## src/rtl/vga_fb_scheduler_if.sv

```systemverilog
// ============================================================================
//  Module      : vga_fb_scheduler_if
//  Description : Scan position, writer handshake, RAM and colour-path signals
//                shared between the framebuffer scheduler and its neighbours.
//  Revision    : 1.0  initial release
// ============================================================================
`default_nettype none

interface vga_fb_scheduler_if #(
    parameter int DATA_W     = 6,
    parameter int FIFO_DEPTH = 4
);
    localparam int LVL_W = $clog2(FIFO_DEPTH) + 1;

    logic [9:0]        x_addr;
    logic [9:0]        y_addr;
    logic              wr_valid;
    logic              wr_ready;
    logic [7:0]        wr_x;
    logic [7:0]        wr_y;
    logic [DATA_W-1:0] wr_data;
    logic [15:0]       fb_addr;
    logic              fb_we;
    logic [DATA_W-1:0] fb_wdata;
    logic [DATA_W-1:0] fb_rdata;
    logic [DATA_W-1:0] pix_data;
    logic              pix_in_window;
    logic [LVL_W-1:0]  fifo_level;
    logic              err_oob;

    modport master (
        output x_addr, y_addr, wr_valid, wr_x, wr_y, wr_data, fb_rdata,
        input  wr_ready, fb_addr, fb_we, fb_wdata, pix_data, pix_in_window,
               fifo_level, err_oob
    );

    modport slave (
        input  x_addr, y_addr, wr_valid, wr_x, wr_y, wr_data, fb_rdata,
        output wr_ready, fb_addr, fb_we, fb_wdata, pix_data, pix_in_window,
               fifo_level, err_oob
    );
endinterface

`default_nettype wire

```

## src/rtl/vga_fb_scheduler.sv

```systemverilog
// ============================================================================
//  Module      : vga_fb_scheduler
//  Description : Alternates one single-port framebuffer RAM between VGA scanout
//                reads and FIFO-buffered writer pixels on a 2-cycle schedule.
//  Revision    : 1.0  initial release
// ============================================================================
`default_nettype none

module vga_fb_scheduler #(
    parameter int DATA_W     = 6,
    parameter int FIFO_DEPTH = 4,
    parameter int X_OFF      = 64,
    parameter int BORDER     = 0
) (
    input  wire logic          clock,
    input  wire logic          reset,
    vga_fb_scheduler_if.slave  bus
);

    localparam int PTR_W = $clog2(FIFO_DEPTH);
    localparam int LVL_W = PTR_W + 1;

    localparam logic [10:0]       c_X_LO   = 11'(X_OFF);
    localparam logic [10:0]       c_X_HI   = 11'(X_OFF + 512);
    localparam logic [9:0]        c_X_OFF  = 10'(X_OFF);
    localparam logic [DATA_W-1:0] c_BORDER = DATA_W'(BORDER);
    localparam logic [LVL_W-1:0]  c_FULL   = LVL_W'(FIFO_DEPTH);

    typedef enum logic [0:0] {
        PH_READ  = 1'b0,
        PH_WRITE = 1'b1
    } phase_t;

    phase_t              r_phase;
    logic [PTR_W-1:0]    r_wptr;
    logic [PTR_W-1:0]    r_rptr;
    logic [LVL_W-1:0]    r_level;
    logic                r_win_pipe;
    logic [DATA_W-1:0]   r_pix;
    logic                r_pix_win;
    logic                r_err_oob;

    logic [7:0]          r_mem_x [FIFO_DEPTH];
    logic [7:0]          r_mem_y [FIFO_DEPTH];
    logic [DATA_W-1:0]   r_mem_d [FIFO_DEPTH];

    logic                w_in_win;
    logic [9:0]          w_x_rel;
    logic [15:0]         w_scan_addr;
    logic                w_empty;
    logic                w_ready;
    logic                w_beat;
    logic                w_push;
    logic                w_oob;
    logic                w_pop;
    logic                w_fb_we;
    logic [15:0]         w_fb_addr;
    logic [DATA_W-1:0]   w_fb_wdata;
    logic                w_unused;

    // Window test done in 11 bits so X_OFF+512 cannot wrap.
    assign w_in_win    = ({1'b0, bus.x_addr} >= c_X_LO) &&
                         ({1'b0, bus.x_addr} <  c_X_HI) &&
                         (bus.y_addr < 10'd480);
    assign w_x_rel     = bus.x_addr - c_X_OFF;
    assign w_scan_addr = {bus.y_addr[8:1], w_x_rel[8:1]};
    assign w_unused    = &{1'b0, w_x_rel[9], w_x_rel[0], bus.y_addr[9], bus.y_addr[0]};

    assign w_empty = (r_level == '0);
    assign w_ready = (r_level != c_FULL);
    assign w_beat  = bus.wr_valid && w_ready;
    assign w_push  = w_beat && (bus.wr_y <  8'd240);
    assign w_oob   = w_beat && (bus.wr_y >= 8'd240);
    assign w_pop   = (r_phase == PH_WRITE) && !w_empty;

    always_comb begin
        w_fb_we    = 1'b0;
        w_fb_addr  = 16'd0;
        w_fb_wdata = '0;
        if (!reset) begin
            if (r_phase == PH_READ) begin
                if (w_in_win) begin
                    w_fb_addr = w_scan_addr;
                end
            end else if (!w_empty) begin
                w_fb_we    = 1'b1;
                w_fb_addr  = {r_mem_y[r_rptr], r_mem_x[r_rptr]};
                w_fb_wdata = r_mem_d[r_rptr];
            end
        end
    end

    // FIFO storage carries no reset; stale entries are unreachable once the pointers clear.
    always_ff @(posedge clock) begin
        if (!reset && w_push) begin
            r_mem_x[r_wptr] <= bus.wr_x;
            r_mem_y[r_wptr] <= bus.wr_y;
            r_mem_d[r_wptr] <= bus.wr_data;
        end
    end

    always_ff @(posedge clock) begin
        if (reset) begin
            r_phase    <= PH_READ;
            r_wptr     <= '0;
            r_rptr     <= '0;
            r_level    <= '0;
            r_win_pipe <= 1'b0;
            r_pix      <= c_BORDER;
            r_pix_win  <= 1'b0;
            r_err_oob  <= 1'b0;
        end else begin
            r_phase <= (r_phase == PH_READ) ? PH_WRITE : PH_READ;

            if (w_push) begin
                r_wptr <= r_wptr + 1'b1;
            end
            if (w_pop) begin
                r_rptr <= r_rptr + 1'b1;
            end
            case ({w_push, w_pop})
                2'b10:   r_level <= r_level + 1'b1;
                2'b01:   r_level <= r_level - 1'b1;
                default: r_level <= r_level;
            endcase

            // RAM data for the READ-slot address arrives during the WRITE slot.
            if (r_phase == PH_READ) begin
                r_win_pipe <= w_in_win;
            end else begin
                r_pix     <= r_win_pipe ? bus.fb_rdata : c_BORDER;
                r_pix_win <= r_win_pipe;
            end

            if (w_oob) begin
                r_err_oob <= 1'b1;
            end
        end
    end

    assign bus.wr_ready      = w_ready;
    assign bus.fb_we         = w_fb_we;
    assign bus.fb_addr       = w_fb_addr;
    assign bus.fb_wdata      = w_fb_wdata;
    assign bus.pix_data      = r_pix;
    assign bus.pix_in_window = r_pix_win;
    assign bus.fifo_level    = r_level;
    assign bus.err_oob       = r_err_oob;

endmodule

`default_nettype wire

```

## src/flat_wrapper.sv

```systemverilog
// flat-port wrapper written by rule: the top's interface ports become plain ports
module vga_fb_scheduler_flat 
#(
    parameter int DATA_W     = 6,
    parameter int FIFO_DEPTH = 4,
    parameter int X_OFF      = 64,
    parameter int BORDER     = 0
)
  (clock, reset, bus_x_addr, bus_y_addr, bus_wr_valid, bus_wr_x, bus_wr_y, bus_wr_data, bus_fb_rdata, bus_wr_ready, bus_fb_addr, bus_fb_we, bus_fb_wdata, bus_pix_data, bus_pix_in_window, bus_fifo_level, bus_err_oob);
  vga_fb_scheduler_if #(.DATA_W(DATA_W), .FIFO_DEPTH(FIFO_DEPTH)) bus_i ();
  input  wire logic clock;
  input  wire logic reset;
  input wire logic [$bits(bus_i.x_addr)-1:0] bus_x_addr;
  input wire logic [$bits(bus_i.y_addr)-1:0] bus_y_addr;
  input wire logic [$bits(bus_i.wr_valid)-1:0] bus_wr_valid;
  input wire logic [$bits(bus_i.wr_x)-1:0] bus_wr_x;
  input wire logic [$bits(bus_i.wr_y)-1:0] bus_wr_y;
  input wire logic [$bits(bus_i.wr_data)-1:0] bus_wr_data;
  input wire logic [$bits(bus_i.fb_rdata)-1:0] bus_fb_rdata;
  output wire logic [$bits(bus_i.wr_ready)-1:0] bus_wr_ready;
  output wire logic [$bits(bus_i.fb_addr)-1:0] bus_fb_addr;
  output wire logic [$bits(bus_i.fb_we)-1:0] bus_fb_we;
  output wire logic [$bits(bus_i.fb_wdata)-1:0] bus_fb_wdata;
  output wire logic [$bits(bus_i.pix_data)-1:0] bus_pix_data;
  output wire logic [$bits(bus_i.pix_in_window)-1:0] bus_pix_in_window;
  output wire logic [$bits(bus_i.fifo_level)-1:0] bus_fifo_level;
  output wire logic [$bits(bus_i.err_oob)-1:0] bus_err_oob;
  assign bus_i.x_addr = bus_x_addr;
  assign bus_i.y_addr = bus_y_addr;
  assign bus_i.wr_valid = bus_wr_valid;
  assign bus_i.wr_x = bus_wr_x;
  assign bus_i.wr_y = bus_wr_y;
  assign bus_i.wr_data = bus_wr_data;
  assign bus_i.fb_rdata = bus_fb_rdata;
  assign bus_wr_ready = bus_i.wr_ready;
  assign bus_fb_addr = bus_i.fb_addr;
  assign bus_fb_we = bus_i.fb_we;
  assign bus_fb_wdata = bus_i.fb_wdata;
  assign bus_pix_data = bus_i.pix_data;
  assign bus_pix_in_window = bus_i.pix_in_window;
  assign bus_fifo_level = bus_i.fifo_level;
  assign bus_err_oob = bus_i.err_oob;
  vga_fb_scheduler #(.DATA_W(DATA_W), .FIFO_DEPTH(FIFO_DEPTH), .X_OFF(X_OFF), .BORDER(BORDER)) u_core (.clock(clock), .reset(reset), .bus(bus_i));
endmodule
```

## config.mk

```make
export PLATFORM = asap7
export DESIGN_NAME = vga_fb_scheduler_flat
export DESIGN_NICKNAME = d
export VERILOG_FILES = /design/src/rtl/vga_fb_scheduler_if.sv /design/src/rtl/vga_fb_scheduler.sv /design/src/flat_wrapper.sv
export SDC_FILE = /design/constraint.sdc
export NUM_CORES = 1
export LEC_CHECK = 0
export ABC_CLOCK_PERIOD_IN_PS = 302
export BUFFER_PORTS_ARGS = -buffer_cell BUFx2_ASAP7_75t_R
export CAP_MARGIN = 40
export CORE_MARGIN = 3
export CORE_UTILIZATION = 59
export CORNER = BC
export CTS_BUF_LIST = BUFx8_ASAP7_75t_R
export DETAILED_ROUTE_END_ITERATION = 7
export HOLD_SLACK_MARGIN = 15.0
export MAX_ROUTING_LAYER = M5
export PLACE_DENSITY = 0.8
export RECOVER_POWER = 100
export SETUP_SLACK_MARGIN = 5.0
export SYNTH_ARGS = -nofsm -noshare
export SYNTH_HDL_FRONTEND = slang
export SYNTH_SLANG_ARGS = --single-unit
```

## constraint.sdc

```tcl
# times in ps, capacitances in fF
create_clock -name clock -period 302 [get_ports clock]
set_clock_uncertainty 15 [all_clocks]
set_input_delay 60.4 -clock clock [delete_from_list [all_inputs] [get_ports clock]]
set_output_delay 60.4 -clock clock [all_outputs]
set_load 1 [all_outputs]
```

## asap7_excerpts/config.mk

```make
# Excerpt of asap7/config.mk
# The design's config.mk overrides what is set with ?=.
export DONT_USE_CELLS          = *x1p*_ASAP7* *xp*_ASAP7*
export DONT_USE_CELLS          += SDF* ICG*
export IO_PLACER_H             ?= M4
export IO_PLACER_V             ?= M5
export PLACE_DENSITY ?= 0.60
export MIN_ROUTING_LAYER       ?= M2
export MIN_CLK_ROUTING_LAYER   ?= M4
export MAX_ROUTING_LAYER       ?= M7
```

## asap7_excerpts/tech.lef

```lef
# Excerpt of asap7/lef/asap7_tech_1x_201209.lef
LAYER M2
  TYPE ROUTING ;
  DIRECTION HORIZONTAL ;
  WIDTH 0.018 ;
  PITCH 0.045 0.036 ;
END M2
LAYER M3
  TYPE ROUTING ;
  DIRECTION VERTICAL ;
  PITCH 0.036 ;
  WIDTH 0.018 ;
END M3
LAYER M4
  TYPE ROUTING ;
  DIRECTION HORIZONTAL ;
  PITCH 0.048 ;
  WIDTH 0.024 ;
END M4
LAYER M5
  TYPE ROUTING ;
  DIRECTION VERTICAL ;
  PITCH 0.048 ;
  WIDTH 0.024 ;
END M5
LAYER M6
  TYPE ROUTING ;
  DIRECTION HORIZONTAL ;
  PITCH 0.064 ;
  WIDTH 0.032 ;
END M6
LAYER M7
  TYPE ROUTING ;
  DIRECTION VERTICAL ;
  PITCH 0.064 ;
  WIDTH 0.032 ;
  TYPE ROUTING ;
  DIRECTION VERTICAL ;
END M7
# Excerpt of asap7/lef/asap7sc7p5t_28_R_1x_220121a.lef
SITE asap7sc7p5t
  CLASS CORE ;
  SIZE 0.054 BY 0.270 ;
END asap7sc7p5t
```

## asap7_excerpts/setRC.tcl

```tcl
# Excerpt of asap7/setRC.tcl
# Resistance in kohm and capacitance in fF, per um of wire. Final timing uses extracted values instead.
set_layer_rc -layer M2 -resistance 4.62311E-02 -capacitance 1.84542E-01
set_layer_rc -layer M3 -resistance 3.63251E-02 -capacitance 1.53955E-01
set_layer_rc -layer M4 -resistance 2.03083E-02 -capacitance 1.89434E-01
set_layer_rc -layer M5 -resistance 1.93005E-02 -capacitance 1.71593E-01
set_layer_rc -layer M6 -resistance 1.18619E-02 -capacitance 1.76146E-01
set_layer_rc -layer M7 -resistance 1.25311E-02 -capacitance 1.47030E-01
set_wire_rc -signal -resistance 3.23151E-02 -capacitance 1.73323E-01
set_wire_rc -clock -resistance 5.13971E-02 -capacitance 1.44549E-01
```

## asap7_excerpts/cells.lib

```liberty
/* Excerpt of the cell library that the flow read, with its values unchanged. Cells: for some kinds
   of gate, the type with the most total area after synthesis of run 1. Some cells of the worst
   setup path after layout of run 1 are included. Some of that path's arcs have their delay table,
   in full. Where several tables fit an arc's edges, the slowest sets its delay; tables that set no
   delay on this path are left out. Further tables are examples, with their first few index points
   only. All files have the units and conditions of the first. Everything else is left out. */
/* asap7/lib/NLDM/asap7sc7p5t_AO_RVT_FF_nldm_211120.lib.gz */
library (asap7sc7p5t_AO_RVT_FF_nldm_211120) {
  delay_model : table_lookup;
  capacitive_load_unit (1,ff);
  leakage_power_unit : "1pW";
  time_unit : "1ps";
  voltage_unit : "1V";
  input_threshold_pct_fall : 50;
  input_threshold_pct_rise : 50;
  nom_temperature : 0;
  nom_voltage : 0.77;
  output_threshold_pct_fall : 50;
  output_threshold_pct_rise : 50;
  slew_lower_threshold_pct_fall : 10;
  slew_lower_threshold_pct_rise : 10;
  slew_upper_threshold_pct_fall : 90;
  slew_upper_threshold_pct_rise : 90;
  operating_conditions (PVT_0P77V_0C) {
    process : 1;
    temperature : 0;
    voltage : 0.77;
  }
  lu_table_template (delay_template_7x7_x1) {
    variable_1 : input_net_transition;
    variable_2 : total_output_net_capacitance;
  }
  cell (AO21x1_ASAP7_75t_R) {
    area : 0.08748;
    leakage_power () {
      value : 82.0151;
    }
    pin (Y) {
      direction : output;
      function : "(A1 * A2) + (B)";
      timing () {
        related_pin : "B";
        timing_sense : positive_unate;
        timing_type : combinational;
        when : "(!A1 * A2)";
        cell_fall (delay_template_7x7_x1) {
          index_1 ("5, 10, 20, 40, 80, 160, 320");
          index_2 ("0.72, 1.44, 2.88, 5.76, 11.52, 23.04, 46.08");
          values ( \
            "14.9859, 17.1689, 20.9613, 27.8794, 41.2786, 67.9014, 121.083", \
            "16.1007, 18.2854, 22.0666, 28.9953, 42.4014, 69.0261, 122.209", \
            "18.1893, 20.3957, 24.1997, 31.1317, 44.5267, 71.1549, 124.335", \
            "21.4145, 23.7052, 27.5874, 34.5734, 48.0512, 74.688, 127.859", \
            "26.231, 28.6314, 32.6428, 39.769, 53.2913, 80.0352, 133.199", \
            "33.7709, 36.3984, 40.5847, 47.8101, 61.3779, 88.0961, 141.433", \
            "45.2899, 48.1824, 52.787, 60.49, 74.245, 101.124, 154.347" \
          );
        }
      }
    }
    pin (A1) {
      direction : input;
      capacitance : 0.620008;
      rise_capacitance : 0.620008;
      fall_capacitance : 0.611597;
    }
    pin (A2) {
      direction : input;
      capacitance : 0.634173;
      rise_capacitance : 0.634173;
      fall_capacitance : 0.634001;
    }
    pin (B) {
      direction : input;
      capacitance : 0.634463;
      rise_capacitance : 0.626818;
      fall_capacitance : 0.634463;
    }
  }
}
/* asap7/lib/NLDM/asap7sc7p5t_INVBUF_RVT_FF_nldm_220122.lib.gz */
library (asap7sc7p5t_INVBUF_RVT_FF_nldm_211120) {
  lu_table_template (delay_template_7x7_x1) {
    variable_1 : input_net_transition;
    variable_2 : total_output_net_capacitance;
  }
  cell (BUFx2_ASAP7_75t_R) {
    area : 0.0729;
    pin (Y) {
      direction : output;
      function : "A";
      timing () {
        related_pin : "A";
        timing_sense : positive_unate;
        timing_type : combinational;
        cell_fall (delay_template_7x7_x1) {
          index_1 ("5, 10, 20, 40, 80, 160, 320");
          index_2 ("1.44, 2.88, 5.76, 11.52, 23.04, 46.08, 92.16");
          values ( \
            "13.3951, 15.6055, 19.421, 26.363, 39.8217, 66.6058, 120.096", \
            "15.033, 17.2451, 21.0313, 27.9712, 41.4448, 68.2199, 121.71", \
            "18.1586, 20.3794, 24.1683, 31.066, 44.5322, 71.325, 124.821", \
            "22.9131, 25.2633, 29.1814, 36.1697, 49.6531, 76.4239, 129.922", \
            "29.5341, 32.0679, 36.0939, 43.2757, 56.7233, 83.4518, 136.725", \
            "38.7051, 41.5085, 45.8997, 53.2235, 66.7106, 93.3994, 146.873", \
            "51.8613, 55.0698, 59.9474, 67.7138, 81.4166, 108.192, 161.789" \
          );
        }
      }
    }
    pin (A) {
      direction : input;
      capacitance : 0.577042;
      rise_capacitance : 0.577042;
      fall_capacitance : 0.576706;
    }
  }
  cell (INVx1_ASAP7_75t_R) {
    area : 0.04374;
    leakage_power () {
      value : 32.6162;
    }
    pin (Y) {
      direction : output;
      function : "!A";
    }
    pin (A) {
      direction : input;
      capacitance : 0.683716;
      rise_capacitance : 0.683678;
      fall_capacitance : 0.683716;
    }
  }
}
/* asap7/lib/NLDM/asap7sc7p5t_OA_RVT_FF_nldm_211120.lib.gz */
library (asap7sc7p5t_OA_RVT_FF_nldm_211120) {
  cell (OA21x2_ASAP7_75t_R) {
    area : 0.10206;
    leakage_power () {
      value : 118.393;
    }
    pin (Y) {
      direction : output;
      function : "(A1 * B) + (A2 * B)";
    }
    pin (A1) {
      direction : input;
      capacitance : 0.618357;
      rise_capacitance : 0.61012;
      fall_capacitance : 0.618357;
    }
    pin (A2) {
      direction : input;
      capacitance : 0.64849;
      rise_capacitance : 0.64849;
      fall_capacitance : 0.648421;
    }
    pin (B) {
      direction : input;
      capacitance : 0.636321;
      rise_capacitance : 0.636321;
      fall_capacitance : 0.629252;
    }
  }
}
/* asap7/lib/NLDM/asap7sc7p5t_SIMPLE_RVT_FF_nldm_211120.lib.gz */
library (asap7sc7p5t_SIMPLE_RVT_FF_nldm_250407) {
  cell (NAND2x1_ASAP7_75t_R) {
    area : 0.08748;
    cell_leakage_power : 73.0228;
    leakage_power () {
      value : 73.0228;
    }
    pin (Y) {
      direction : output;
      function : "(!A) + (!B)";
    }
    pin (A) {
      direction : input;
      capacitance : 1.07898;
      rise_capacitance : 1.07898;
      fall_capacitance : 1.04531;
    }
    pin (B) {
      direction : input;
      capacitance : 1.08055;
      rise_capacitance : 1.07894;
      fall_capacitance : 1.08055;
    }
  }
}
/* asap7/lib/NLDM/asap7sc7p5t_SEQ_RVT_FF_nldm_220123.lib */
library (asap7sc7p5t_SEQ_RVT_FF_nldm_220123) {
  power_lut_template (passive_power_template_7x1) {
    variable_1 : input_transition_time;
  }
  cell (DFFHQNx1_ASAP7_75t_R) {
    area : 0.2916;
    leakage_power () {
      value : 150.698;
    }
    pin (QN) {
      direction : output;
      function : "IQN";
    }
    pin (CLK) {
      direction : input;
      capacitance : 0.52201;
      rise_capacitance : 0.517449;
      fall_capacitance : 0.52201;
      internal_power () {
        when : "(!D * !QN)";
        fall_power (passive_power_template_7x1) {
          index_1 ("5, 10, 20");
          values ( \
            "0.729938, 0.724046, 0.718802" \
          );
        }
      }
    }
    pin (D) {
      direction : input;
      capacitance : 0.62135;
      rise_capacitance : 0.62135;
      fall_capacitance : 0.619256;
    }
    ff (IQN,IQNN) {
      clocked_on : "CLK";
      next_state : "!D";
    }
  }
}
```

======== The excerpt's cells in the synthesized netlist of run 1 ========
cells by type
  library cell      count  area of all instances (sq um)
  DFFHQNx1          107    31.201
  OA21x2            69     7.042
  AO21x1            63     5.511
  INVx1             108    4.724
  NAND2x1           53     4.636
  BUFx2             34     2.479
  other types (21)  196    19.741
  total             630    75.335

======== Worst setup path after layout of run 1, arc by arc ========
Loads are pin plus wire capacitance. Wire resistance can move a delay away from a plain table lookup.
start of the path
  path kind ............................... reg2out
  clock arrival at the launching flip-flop .. 42.0 ps
arcs
  library cell  timing arc  edge in and out  input wire delay (ps)  slew at the input (ps)  fanout  load (fF)  arc delay (ps)
  DFFHQNx2      CLK->QN     rise->fall       0.0                    15.1                    2       2.41       45.5
  BUFx10        A->Y        fall->fall       0.2                    19.4                    48      45.86      24.2
  OA211x2       A2->Y       fall->fall       22.8                   76.2                    1       0.83       38.6
  OA21x2        A2->Y       fall->fall       0.1                    10.3                    1       0.80       17.3
  AO21x1        B->Y        fall->fall       0.1                    6.4                     1       0.59       14.9
  BUFx2         A->Y        fall->fall       0.0                    6.5                     1       1.36       13.7
end of the path
  arrival time ............................ 219.6 ps
  data required time ...................... 226.6 ps
  setup slack ............................. 7.0 ps

==> results.toml, run 1 <==
[status]
status = "finished, final reports clean"

[sta]
finalCriticalPeriod_ps = 295
tightest_slew_ps = 121
setup_viol = 0
slew_headroom_pct = 62.2
max_freq_ghz = 3.39
setup_tns_ps = 0
slew_violations = 0
hold_viol_final = 0
rsz0062_at_grt = "false"
finalCritPeriodShare_pct = 97.7
fin_ws_ps = 7.03

[critical_path]
cp_data_arrival_time_ps = 220
crit_type = "reg -> out"
r2r_cells = 5
critPathCaptureType = "output pin"
rr_endpoint = "u_core.r_mem_d[1][2]$_DFFE_PP_"
worstReg2RegStart = "u_core.bus.fifo_level[0]$_SDFFE_PP0P_"
reg2reg_slack_ps = 64
crit_fanout = 48
required_ps = 227
startpoint_type = "flop"

[floorplanning]
die_x_um = 17.3
start_util_pct = 62.1
dieArea_um2 = 299
chipHeight_um = 17.3
core_area_um2 = 121
num_rows = 40
io_pins = 86

[placement]
place_ws_ps = 19.1
numPortBuffers = 83
place_hpwl_mm = 1.19
gp_congestion = 0.580

[detailed_routing]
wirelength_mm = 1.79
ant_nets = 0
post_drt_via_cell_ratio = 7.31
drc_errors = 0
dr.pass1.iters = 4
drt_iter0_markers = 152
vias = 5790
wl_per_cell_um = 2.26

[clock_tree]
cts_buffers = 9
tritoncts = "built"
cts.root.buffer_cell = "BUFx8"
clk_pin_slew_ps = 15
htreeDepth = 3
clk_path_buf_depth = 2
clk_latency_ps = 42
cts_num_sinks = 107

[logic_synthesis]
synth_top_area_share_pct = 41.4
ys_warn_count = 1
syn_area_um2 = 75.3
syn_inst = 630
synth_area_leaders = "DFFHQNx1 41%, OA21x2 9.3%, AO21x1 7.3%"
synth-seq-cells = 107
synthDistinctLibCells = 27
synth_seq_area_share_pct = 41.4
synth.net_count = 681
synth_area_leader_cell = "DFFHQNx1"
postSynthAreaPerCell_um2 = 0.120

[min_path]
whs_path_depth = 3
hold_path_class = "in -> reg"
holdPathEnd = "u_core.bus.pix_data[2]$_SDFFE_PP0P_"
hp-start = "bus_fb_rdata[2]"

[power]
switching_share_pct = 27.4
ir_worst_vdd_mv = 10.3
p_leak_nw = 53.0
p_int_mw = 1.21
comb_power_share_pct = 26.9
clockPowerShare_pct = 20.5
seqPwrFrac_pct = 52.5
p_per_area_mw_per_mm2 = 19700
switchingPower_mw = 0.456

[cells_and_area]
fin_nets = 758
drive_gt1_share_pct = 36.2
areaGrowthSynthToFinish_pct = 12.4
antenna_cells = 0

[flow_run]
drv_cap = 0

[grt]
grt_overflow = 0
gr-usage-all-layers_pct = 9.14
grt_pass1_wl_mm = 2.75
grt_pass1_vias = 5295
grt_max_degree = 49
-- cell type report --
type	count	area, µm²
tap	80	2.33
clock inverter	6	0.394
multi-input combinational	368	35.5
clock buffer	10	1.75
timing repair buffer	112	8.65
fill	669	36.7
inverter	109	4.80
sequential	107	31.2
-- metal layers --
metal | vias to the layer above | track usage [%] | routed length [µm]
M1 | 2264 | - | -
M2 | 3036 | 15.3 | 633
M3 | 417 | 13.7 | 839
M4 | 73 | 2.46 | 220
M5 | 0 | 2.71 | 92
M6 | 0 | - | 0
M7 | - | - | 0
-- registers in the layout, indices dropped and copies added, names as in the netlist, named ones only --
| register | count |
|---|---|
| u_core.bus.err_oob | 1 |
| u_core.bus.fifo_level | 3 |
| u_core.bus.pix_data | 6 |
| u_core.bus.pix_in_window | 1 |
| u_core.r_mem_d | 24 |
| u_core.r_mem_x | 32 |
| u_core.r_mem_y | 32 |
| u_core.r_phase | 1 |
| u_core.r_rptr | 2 |
| u_core.r_win_pipe | 1 |
| u_core.r_wptr | 2 |
-- metrics by stage --
stage          util [%]  cell area (µm²)  cells  total power, mW  hold slack [ps]
3_5_place_dp       67.6             82.0    769             1.33             30.8
2_1_floorplan         -             75.3    630             1.27             30.1
6_report           69.8             84.7    792             1.66             25.9
5_1_grt            69.8             84.7    792             1.71             24.7
4_1_cts            69.9             84.8    792             1.67             24.6
3_3_place_gp       67.6             82.0    769             1.32             30.0
-- cell families after synthesis --
kind of cell	share of synthesized area, %
AO/OA/AOI/OAI	25.7
XOR/XNOR	0.852
buffers and inverters	11.5
flip-flops	41.4
AND/OR/NAND/NOR	20.5
-- critical path, cell delays in order, from the launching register on --
cell and delay [ps]:
DFFHQNx2 46, BUFx10 24, OA211x2 39, OA21x2 17, AO21x1 15, BUFx2 14
-- placed cells by master, fill, tap and decap left out, types with 3 or more instances in the layout --
cell and n:
AND2x2 5, AND3x1 52, AND4x1 4, AO21x1 63, AO32x1 6, BUFx2 97
BUFx3 11, BUFx8 10, DFFHQNx1 105, INVx1 109, INVx2 3, NAND2x1 53
NOR2x1 3, OA211x2 47, OA21x2 69, OR3x1 51
-- Yosys cell counts (all sizes together) --
library cell  count
AND2              5
AND3             52
AND4              4
AND5              1
AO21             63
AO211             1
AO32              6
AOI21             1
AOI211            1
BUF              47
DFFHQN          107
INV             109
NAND2            53
NOR2              3
OA21             69
OA211            46
OAI21             2
OR2               2
OR3              51
OR4               2
OR5               1
XNOR2             2
XOR2              2
-- worst max path at each step --
stage	start	end	slack [ps]	cells after the start
5_1_grt	u_core.bus.fifo_level[0]$_SDFFE_PP0P_	bus_fb_addr[8]	4	5
4_1_cts	u_core.bus.fifo_level[1]$_SDFFE_PP0P_	bus_fb_addr[10]	6	5
3_5_place_dp	bus_x_addr[7]	bus_fb_addr[10]	19	7
2_1_floorplan	bus_x_addr[8]	bus_fb_addr[10]	42	5
6_report	flop	bus_fb_addr[11]	7	5
3_3_place_gp	bus_x_addr[7]	bus_fb_addr[5]	19	7
-- power by group through the flow --
stage                     combinational (mW)  sequential (mW)  clock, mW
after CTS                              0.448            0.875      0.343
final                                  0.448            0.874      0.342
after global placement                 0.434            0.891          0
after detailed placement               0.441            0.893          0
after floorplan                        0.388            0.884          0
after global routing                   0.472            0.881      0.355
-- timing repair --
item / in CTS / in global routing
setup buffers: 0 / 0
cloned: 1 / 0
endpoints found under the hold margin: 6 / 0
endpoints found under the setup margin: 16 / 16
hold buffers: 6 / 0
pin swaps: 0 / 4
resized for setup: 3 / 4
(Power assumes the default switching activity.)
==> inputs of run 2 (changes only) <==
==> constraint.sdc (replaced) <==
# times in ps, capacitances in fF
create_clock -name clock -period 302 [get_ports clock]
set_clock_uncertainty 15 [all_clocks]
set_input_delay 15.1 -clock clock [delete_from_list [all_inputs] [get_ports clock]]
set_output_delay 15.1 -clock clock [all_outputs]
set_load 1 [all_outputs]
==> results.toml, run 2 (synthesized netlist as in run 1, its figures left out) <==
[status]
status = "finished, final reports clean"

[detailed_routing]
drt_iter0_markers = 177
post_drt_via_cell_ratio = 6.88
wl_per_cell_um = 2.05
drc_errors = 0
dr.pass1.iters = 4
vias = 6166
wirelength_mm = 1.84
ant_nets = 0

[sta]
tightest_slew_ps = 133
rsz0062_at_grt = "false"
slew_headroom_pct = 58.4
hold_viol_final = 0
finalCriticalPeriod_ps = 279
slew_violations = 0
setup_viol = 0
max_freq_ghz = 3.59
setup_tns_ps = 0
finalCritPeriodShare_pct = 92.4

[cells_and_area]
drive_gt1_share_pct = 43.9
mostFrequentLayoutCell = "BUFx2"
utilization_pct = 75.8
fin_nets = 862
areaGrowthSynthToFinish_pct = 22.0
top_regs = "u_core.r_mem_x: 32 flops, u_core.r_mem_y: 32 flops, u_core.r_mem_d: 24 flops"
antenna_cells = 0
mostFrequentLayoutCells = "206 x BUFx2, 112 x INVx1, 106 x DFFHQNx1, 69 x OA21x2, 63 x AO21x1"

[grt]
grt_max_degree = 49
grt_pass1_vias = 5816
grt.m4_usage_pct = 2.40
grt_pass1_wl_mm = 2.85
grt_use_m2_pct = 15.0
gr-usage-all-layers_pct = 9.38
use_m3_pct = 14.7
grt_overflow = 0
busiest_layer = "M2"

[floorplanning]
io_pins = 86
dieArea_um2 = 299
die_x_um = 17.3
chipHeight_um = 17.3
core_area_um2 = 121
start_util_pct = 62.1
num_rows = 40

[critical_path]
rr_endpoint = "u_core.r_mem_x[0][5]$_DFFE_PP_"
crit_fanout = 48
worstReg2RegStart = "u_core.bus.fifo_level[1]$_SDFFE_PP0P_"
required_ps = 272
reg2reg_slack_ps = 39
cp_data_arrival_time_ps = 249
startpoint_type = "flop"
critPathCaptureType = "output pin"
r2r_cells = 6
crit_type = "reg -> out"

[clock_tree]
clk_pin_slew_ps = 16
cts_setup_buffers = 0
cts.root.buffer_cell = "BUFx8"
tritoncts = "built"
cts_buffers = 9
htreeDepth = 3
clk_path_buf_depth = 2
cts_num_sinks = 107
clk_latency_ps = 43

[power]
comb_power_share_pct = 27.8
p_per_area_mw_per_mm2 = 18400
p_leak_nw = 57.3
p_int_mw = 1.24
switchingPower_mw = 0.457
seqPwrFrac_pct = 51.6
switching_share_pct = 26.9
ir_worst_vdd_mv = 11.5
clockPowerShare_pct = 20.6

[min_path]
whs_path_depth = 6
holdPathEnd = "u_core.bus.pix_data[2]$_SDFFE_PP0P_"
hold_path_class = "in -> reg"
hp-start = "bus_fb_rdata[2]"

[placement]
gp_congestion = 0.567
place_hpwl_mm = 1.17
numPortBuffers = 83

[flow_run]
drv_cap = 0
[run 2: cell types whose count changed in the layout (fill, tap and decap cells not counted), sizes merged]
cell	delta
OA211	-1
BUF	+106
INV	-1
[run 2: cell type report]
class	instances	area, µm²
fill	603	29.4
clock inverter	5	0.262
tap	80	2.33
multi-input combinational	367	35.4
inverter	109	4.77
timing repair buffer	217	16.0
sequential	107	31.2
clock buffer	11	1.92
[run 2: worst max path at each step]
stage               slack, ps                             end
detailed placement         49  u_core.r_mem_y[2][3]$_DFFE_PP_
global placement           52  u_core.r_mem_d[2][5]$_DFFE_PP_
finish                     23                 bus_fb_addr[10]
CTS                        31                 bus_fb_addr[14]
floorplan                 106  u_core.r_mem_d[1][5]$_DFFE_PP_
global route               15                 bus_fb_addr[10]
[run 2: timing repair]
item	4_1_cts	5_1_grt
resized for setup	0	0
hold endpoints to repair	104	0
hold buffers	121	0
[run 2: worst max-delay path, stage by stage (launching register included)]
cell and delay (ps):
DFFHQNx2 67, BUFx6f 33, OA211x2 38, OA21x2 17
AO21x1 15, BUFx2 14
[run 2: layer usage]
layer / routed length, µm / up-vias
M7: 0 / -
M6: 0 / 0
M4: 234 / 71
M5: 94 / 0
M2: 614 / 3164
M1: - / 2469
M3: 892 / 462
[run 2: stage by stage]
step | hold slack (ps) | instance area [µm²] | std cells | worst slack, ps | power [mW]
2_1_floorplan | 2.40 | 75.3 | 630 | 106 | 1.27
3_3_place_gp | 14.2 | 81.1 | 759 | 52.5 | 1.32
3_5_place_dp | 14.6 | 81.1 | 759 | 49.3 | 1.33
4_1_cts | 15.1 | 92.1 | 896 | 30.8 | 1.69
5_1_grt | 16.6 | 91.9 | 896 | 15.5 | 1.74
6_report | 16.0 | 91.9 | 896 | 23.1 | 1.70
[run 2: power groups by stage]
stage | registers (mW) | logic, mW | clock network (mW)
2_1_floorplan | 0.884 | 0.388 | 0
3_3_place_gp | 0.892 | 0.429 | 0
3_5_place_dp | 0.894 | 0.436 | 0
4_1_cts | 0.876 | 0.470 | 0.349
5_1_grt | 0.882 | 0.495 | 0.362
6_report | 0.875 | 0.472 | 0.349
==> inputs of run 3 (changes only) <==
- CELL_PAD_IN_SITES_DETAIL_PLACEMENT: not set -> 0
- CELL_PAD_IN_SITES_GLOBAL_PLACEMENT: not set -> 1
- CORE_UTILIZATION: 59 -> 46
==> results.toml, run 3 (synthesized netlist as in run 1, its figures left out) <==
[critical_path]
crit_type = "reg -> out"
r2r_cells = 4
cp_data_arrival_time_ps = 245
startpoint_type = "flop"
crit_fanout = 23
required_ps = 272
reg2reg_slack_ps = 43
rr_endpoint = "u_core.r_mem_y[2][2]$_DFFE_PP_"
worstReg2RegStart = "u_core.bus.fifo_level[2]$_SDFFE_PP0P_"
critPathCaptureType = "output pin"

[detailed_routing]
post_drt_via_cell_ratio = 6.68
drt_iter0_markers = 143
wirelength_mm = 1.87
drc_errors = 0
wl_per_cell_um = 2.05
dr.pass1.iters = 3
ant_nets = 0
vias = 6099

[clock_tree]
cts.root.buffer_cell = "BUFx8"
clk_path_buf_depth = 2
cts_num_sinks = 107
cts_buffers = 9
tritoncts = "built"
clk_pin_slew_ps = 14
htreeDepth = 3
clk_latency_ps = 42
cts.repair.resized = 0

[placement]
place_hpwl_mm = 1.18
gp_congestion = 0.567
numPortBuffers = 83
dp_cells = 772
placed_cell_area_um2 = 81.5

[cells_and_area]
utilization_pct = 58.6
drive_gt1_share_pct = 44.6
fill_cells = 924
mostFrequentLayoutCells = "213 x BUFx2, 109 x INVx1, 106 x DFFHQNx1, 69 x OA21x2, 63 x AO21x1"
fin_nets = 867
antenna_cells = 0
fin_cells = 913
areaGrowthSynthToFinish_pct = 23.2
top_regs = "u_core.r_mem_x: 32 flops, u_core.r_mem_y: 32 flops, u_core.r_mem_d: 24 flops"
post-route-cell-area_um2 = 92.8
mostFrequentLayoutCell = "BUFx2"

[floorplanning]
die_x_um = 18.8
chipHeight_um = 18.8
core_area_um2 = 158
io_pins = 86
num_rows = 46
start_util_pct = 47.6
dieArea_um2 = 353

[power]
p_leak_nw = 57.6
ir_worst_vdd_mv = 4.52
p_per_area_mw_per_mm2 = 18500

[sta]
setup_viol = 0
finalCritPeriodShare_pct = 91.1
holdWs_ps = 15.8
finalCriticalPeriod_ps = 275
hold_viol_final = 0
tightest_slew_ps = 135
rsz0062_at_grt = "false"
setup_tns_ps = 0
max_freq_ghz = 3.63
slew_violations = 0
slew_headroom_pct = 57.9

[min_path]
hold_path_class = "in -> reg"
hp-start = "bus_y_addr[9]"
whs_path_depth = 4
holdPathEnd = "u_core.r_win_pipe$_SDFFE_PP0N_"

[grt]
gr-usage-all-layers_pct = 8.36
grt_overflow = 0
grt_pass1_vias = 5794
grt_pass1_wl_mm = 2.90
grt_max_degree = 53

[flow_run]
drv_cap = 0

[status]
status = "finished, final reports clean"
==> run 3: stage by stage <==
step	power [mW]	setup slack, ps
2_1_floorplan	1.27	106
3_3_place_gp	1.32	45.0
6_report	1.72	26.8
5_1_grt	1.77	19.3
4_1_cts	1.72	26.6
3_5_place_dp	1.33	43.3
==> run 3: area by class of cell <==
type / instances / area (µm²) / share of cell area, %
multi-input cells: 367 / 35.4 / 38.1
flip-flops and latches: 107 / 31.2 / 33.6
repair buffers: 222 / 16.4 / 17.6
inverters: 109 / 4.77 / 5.14
well taps: 92 / 2.68 / 2.89
clock buffers: 12 / 2.10 / 2.26
clock inverters: 4 / 0.277 / 0.299
==> run 3: worst max-delay path by stage <==
| stage | start | endpoint | slack (ps) | cells past startpoint |
|---|---|---|---|---|
| global placement | u_core.bus.fifo_level[1]$_SDFFE_PP0P_ | u_core.r_mem_x[2][4]$_DFFE_PP_ | 45 | 4 |
| CTS | u_core.r_phase$_SDFF_PP0_ | bus_fb_addr[1] | 27 | 5 |
| global route | u_core.r_phase$_SDFF_PP0_ | bus_fb_addr[6] | 19 | 5 |
| finish | u_core.r_phase$_SDFF_PP0_ | bus_fb_addr[0] | 27 | 5 |
| detailed placement | u_core.bus.fifo_level[1]$_SDFFE_PP0P_ | u_core.r_mem_x[2][5]$_DFFE_PP_ | 43 | 4 |
| floorplan | u_core.bus.fifo_level[0]$_SDFFE_PP0P_ | u_core.r_mem_d[1][5]$_DFFE_PP_ | 106 | 6 |
==> run 3: report_power, final <==
part / internal [mW] / switching [mW] / leakage, nW
Sequential: 0.799 / 0.0741 / 16.8
Clock: 0.185 / 0.184 / 2.01
Combinational: 0.272 / 0.201 / 38.9
==> run 3: what timing repair did <==
item                      CTS  global route
hold endpoints to repair  103             0
setup buffers               0             0
hold buffers              125             0
==> run 3: worst max-delay path: stages (launching register included) <==
cell and delay, ps:
DFFHQNx1 57, INVx1 22, OA211x2 60, OA21x2 26, AO21x1 16, BUFx2 14
==> run 3: per-layer routing <==
layer	wire length, µm	vias up	track usage, %	share of wire [%]
M7	0	-	-	0
M6	0	0	-	0
M5	87	0	2.42	4.7
M4	167	58	2.09	8.9
M3	866	313	12.4	46
M2	748	3249	14.4	40
M1	-	2479	-	-
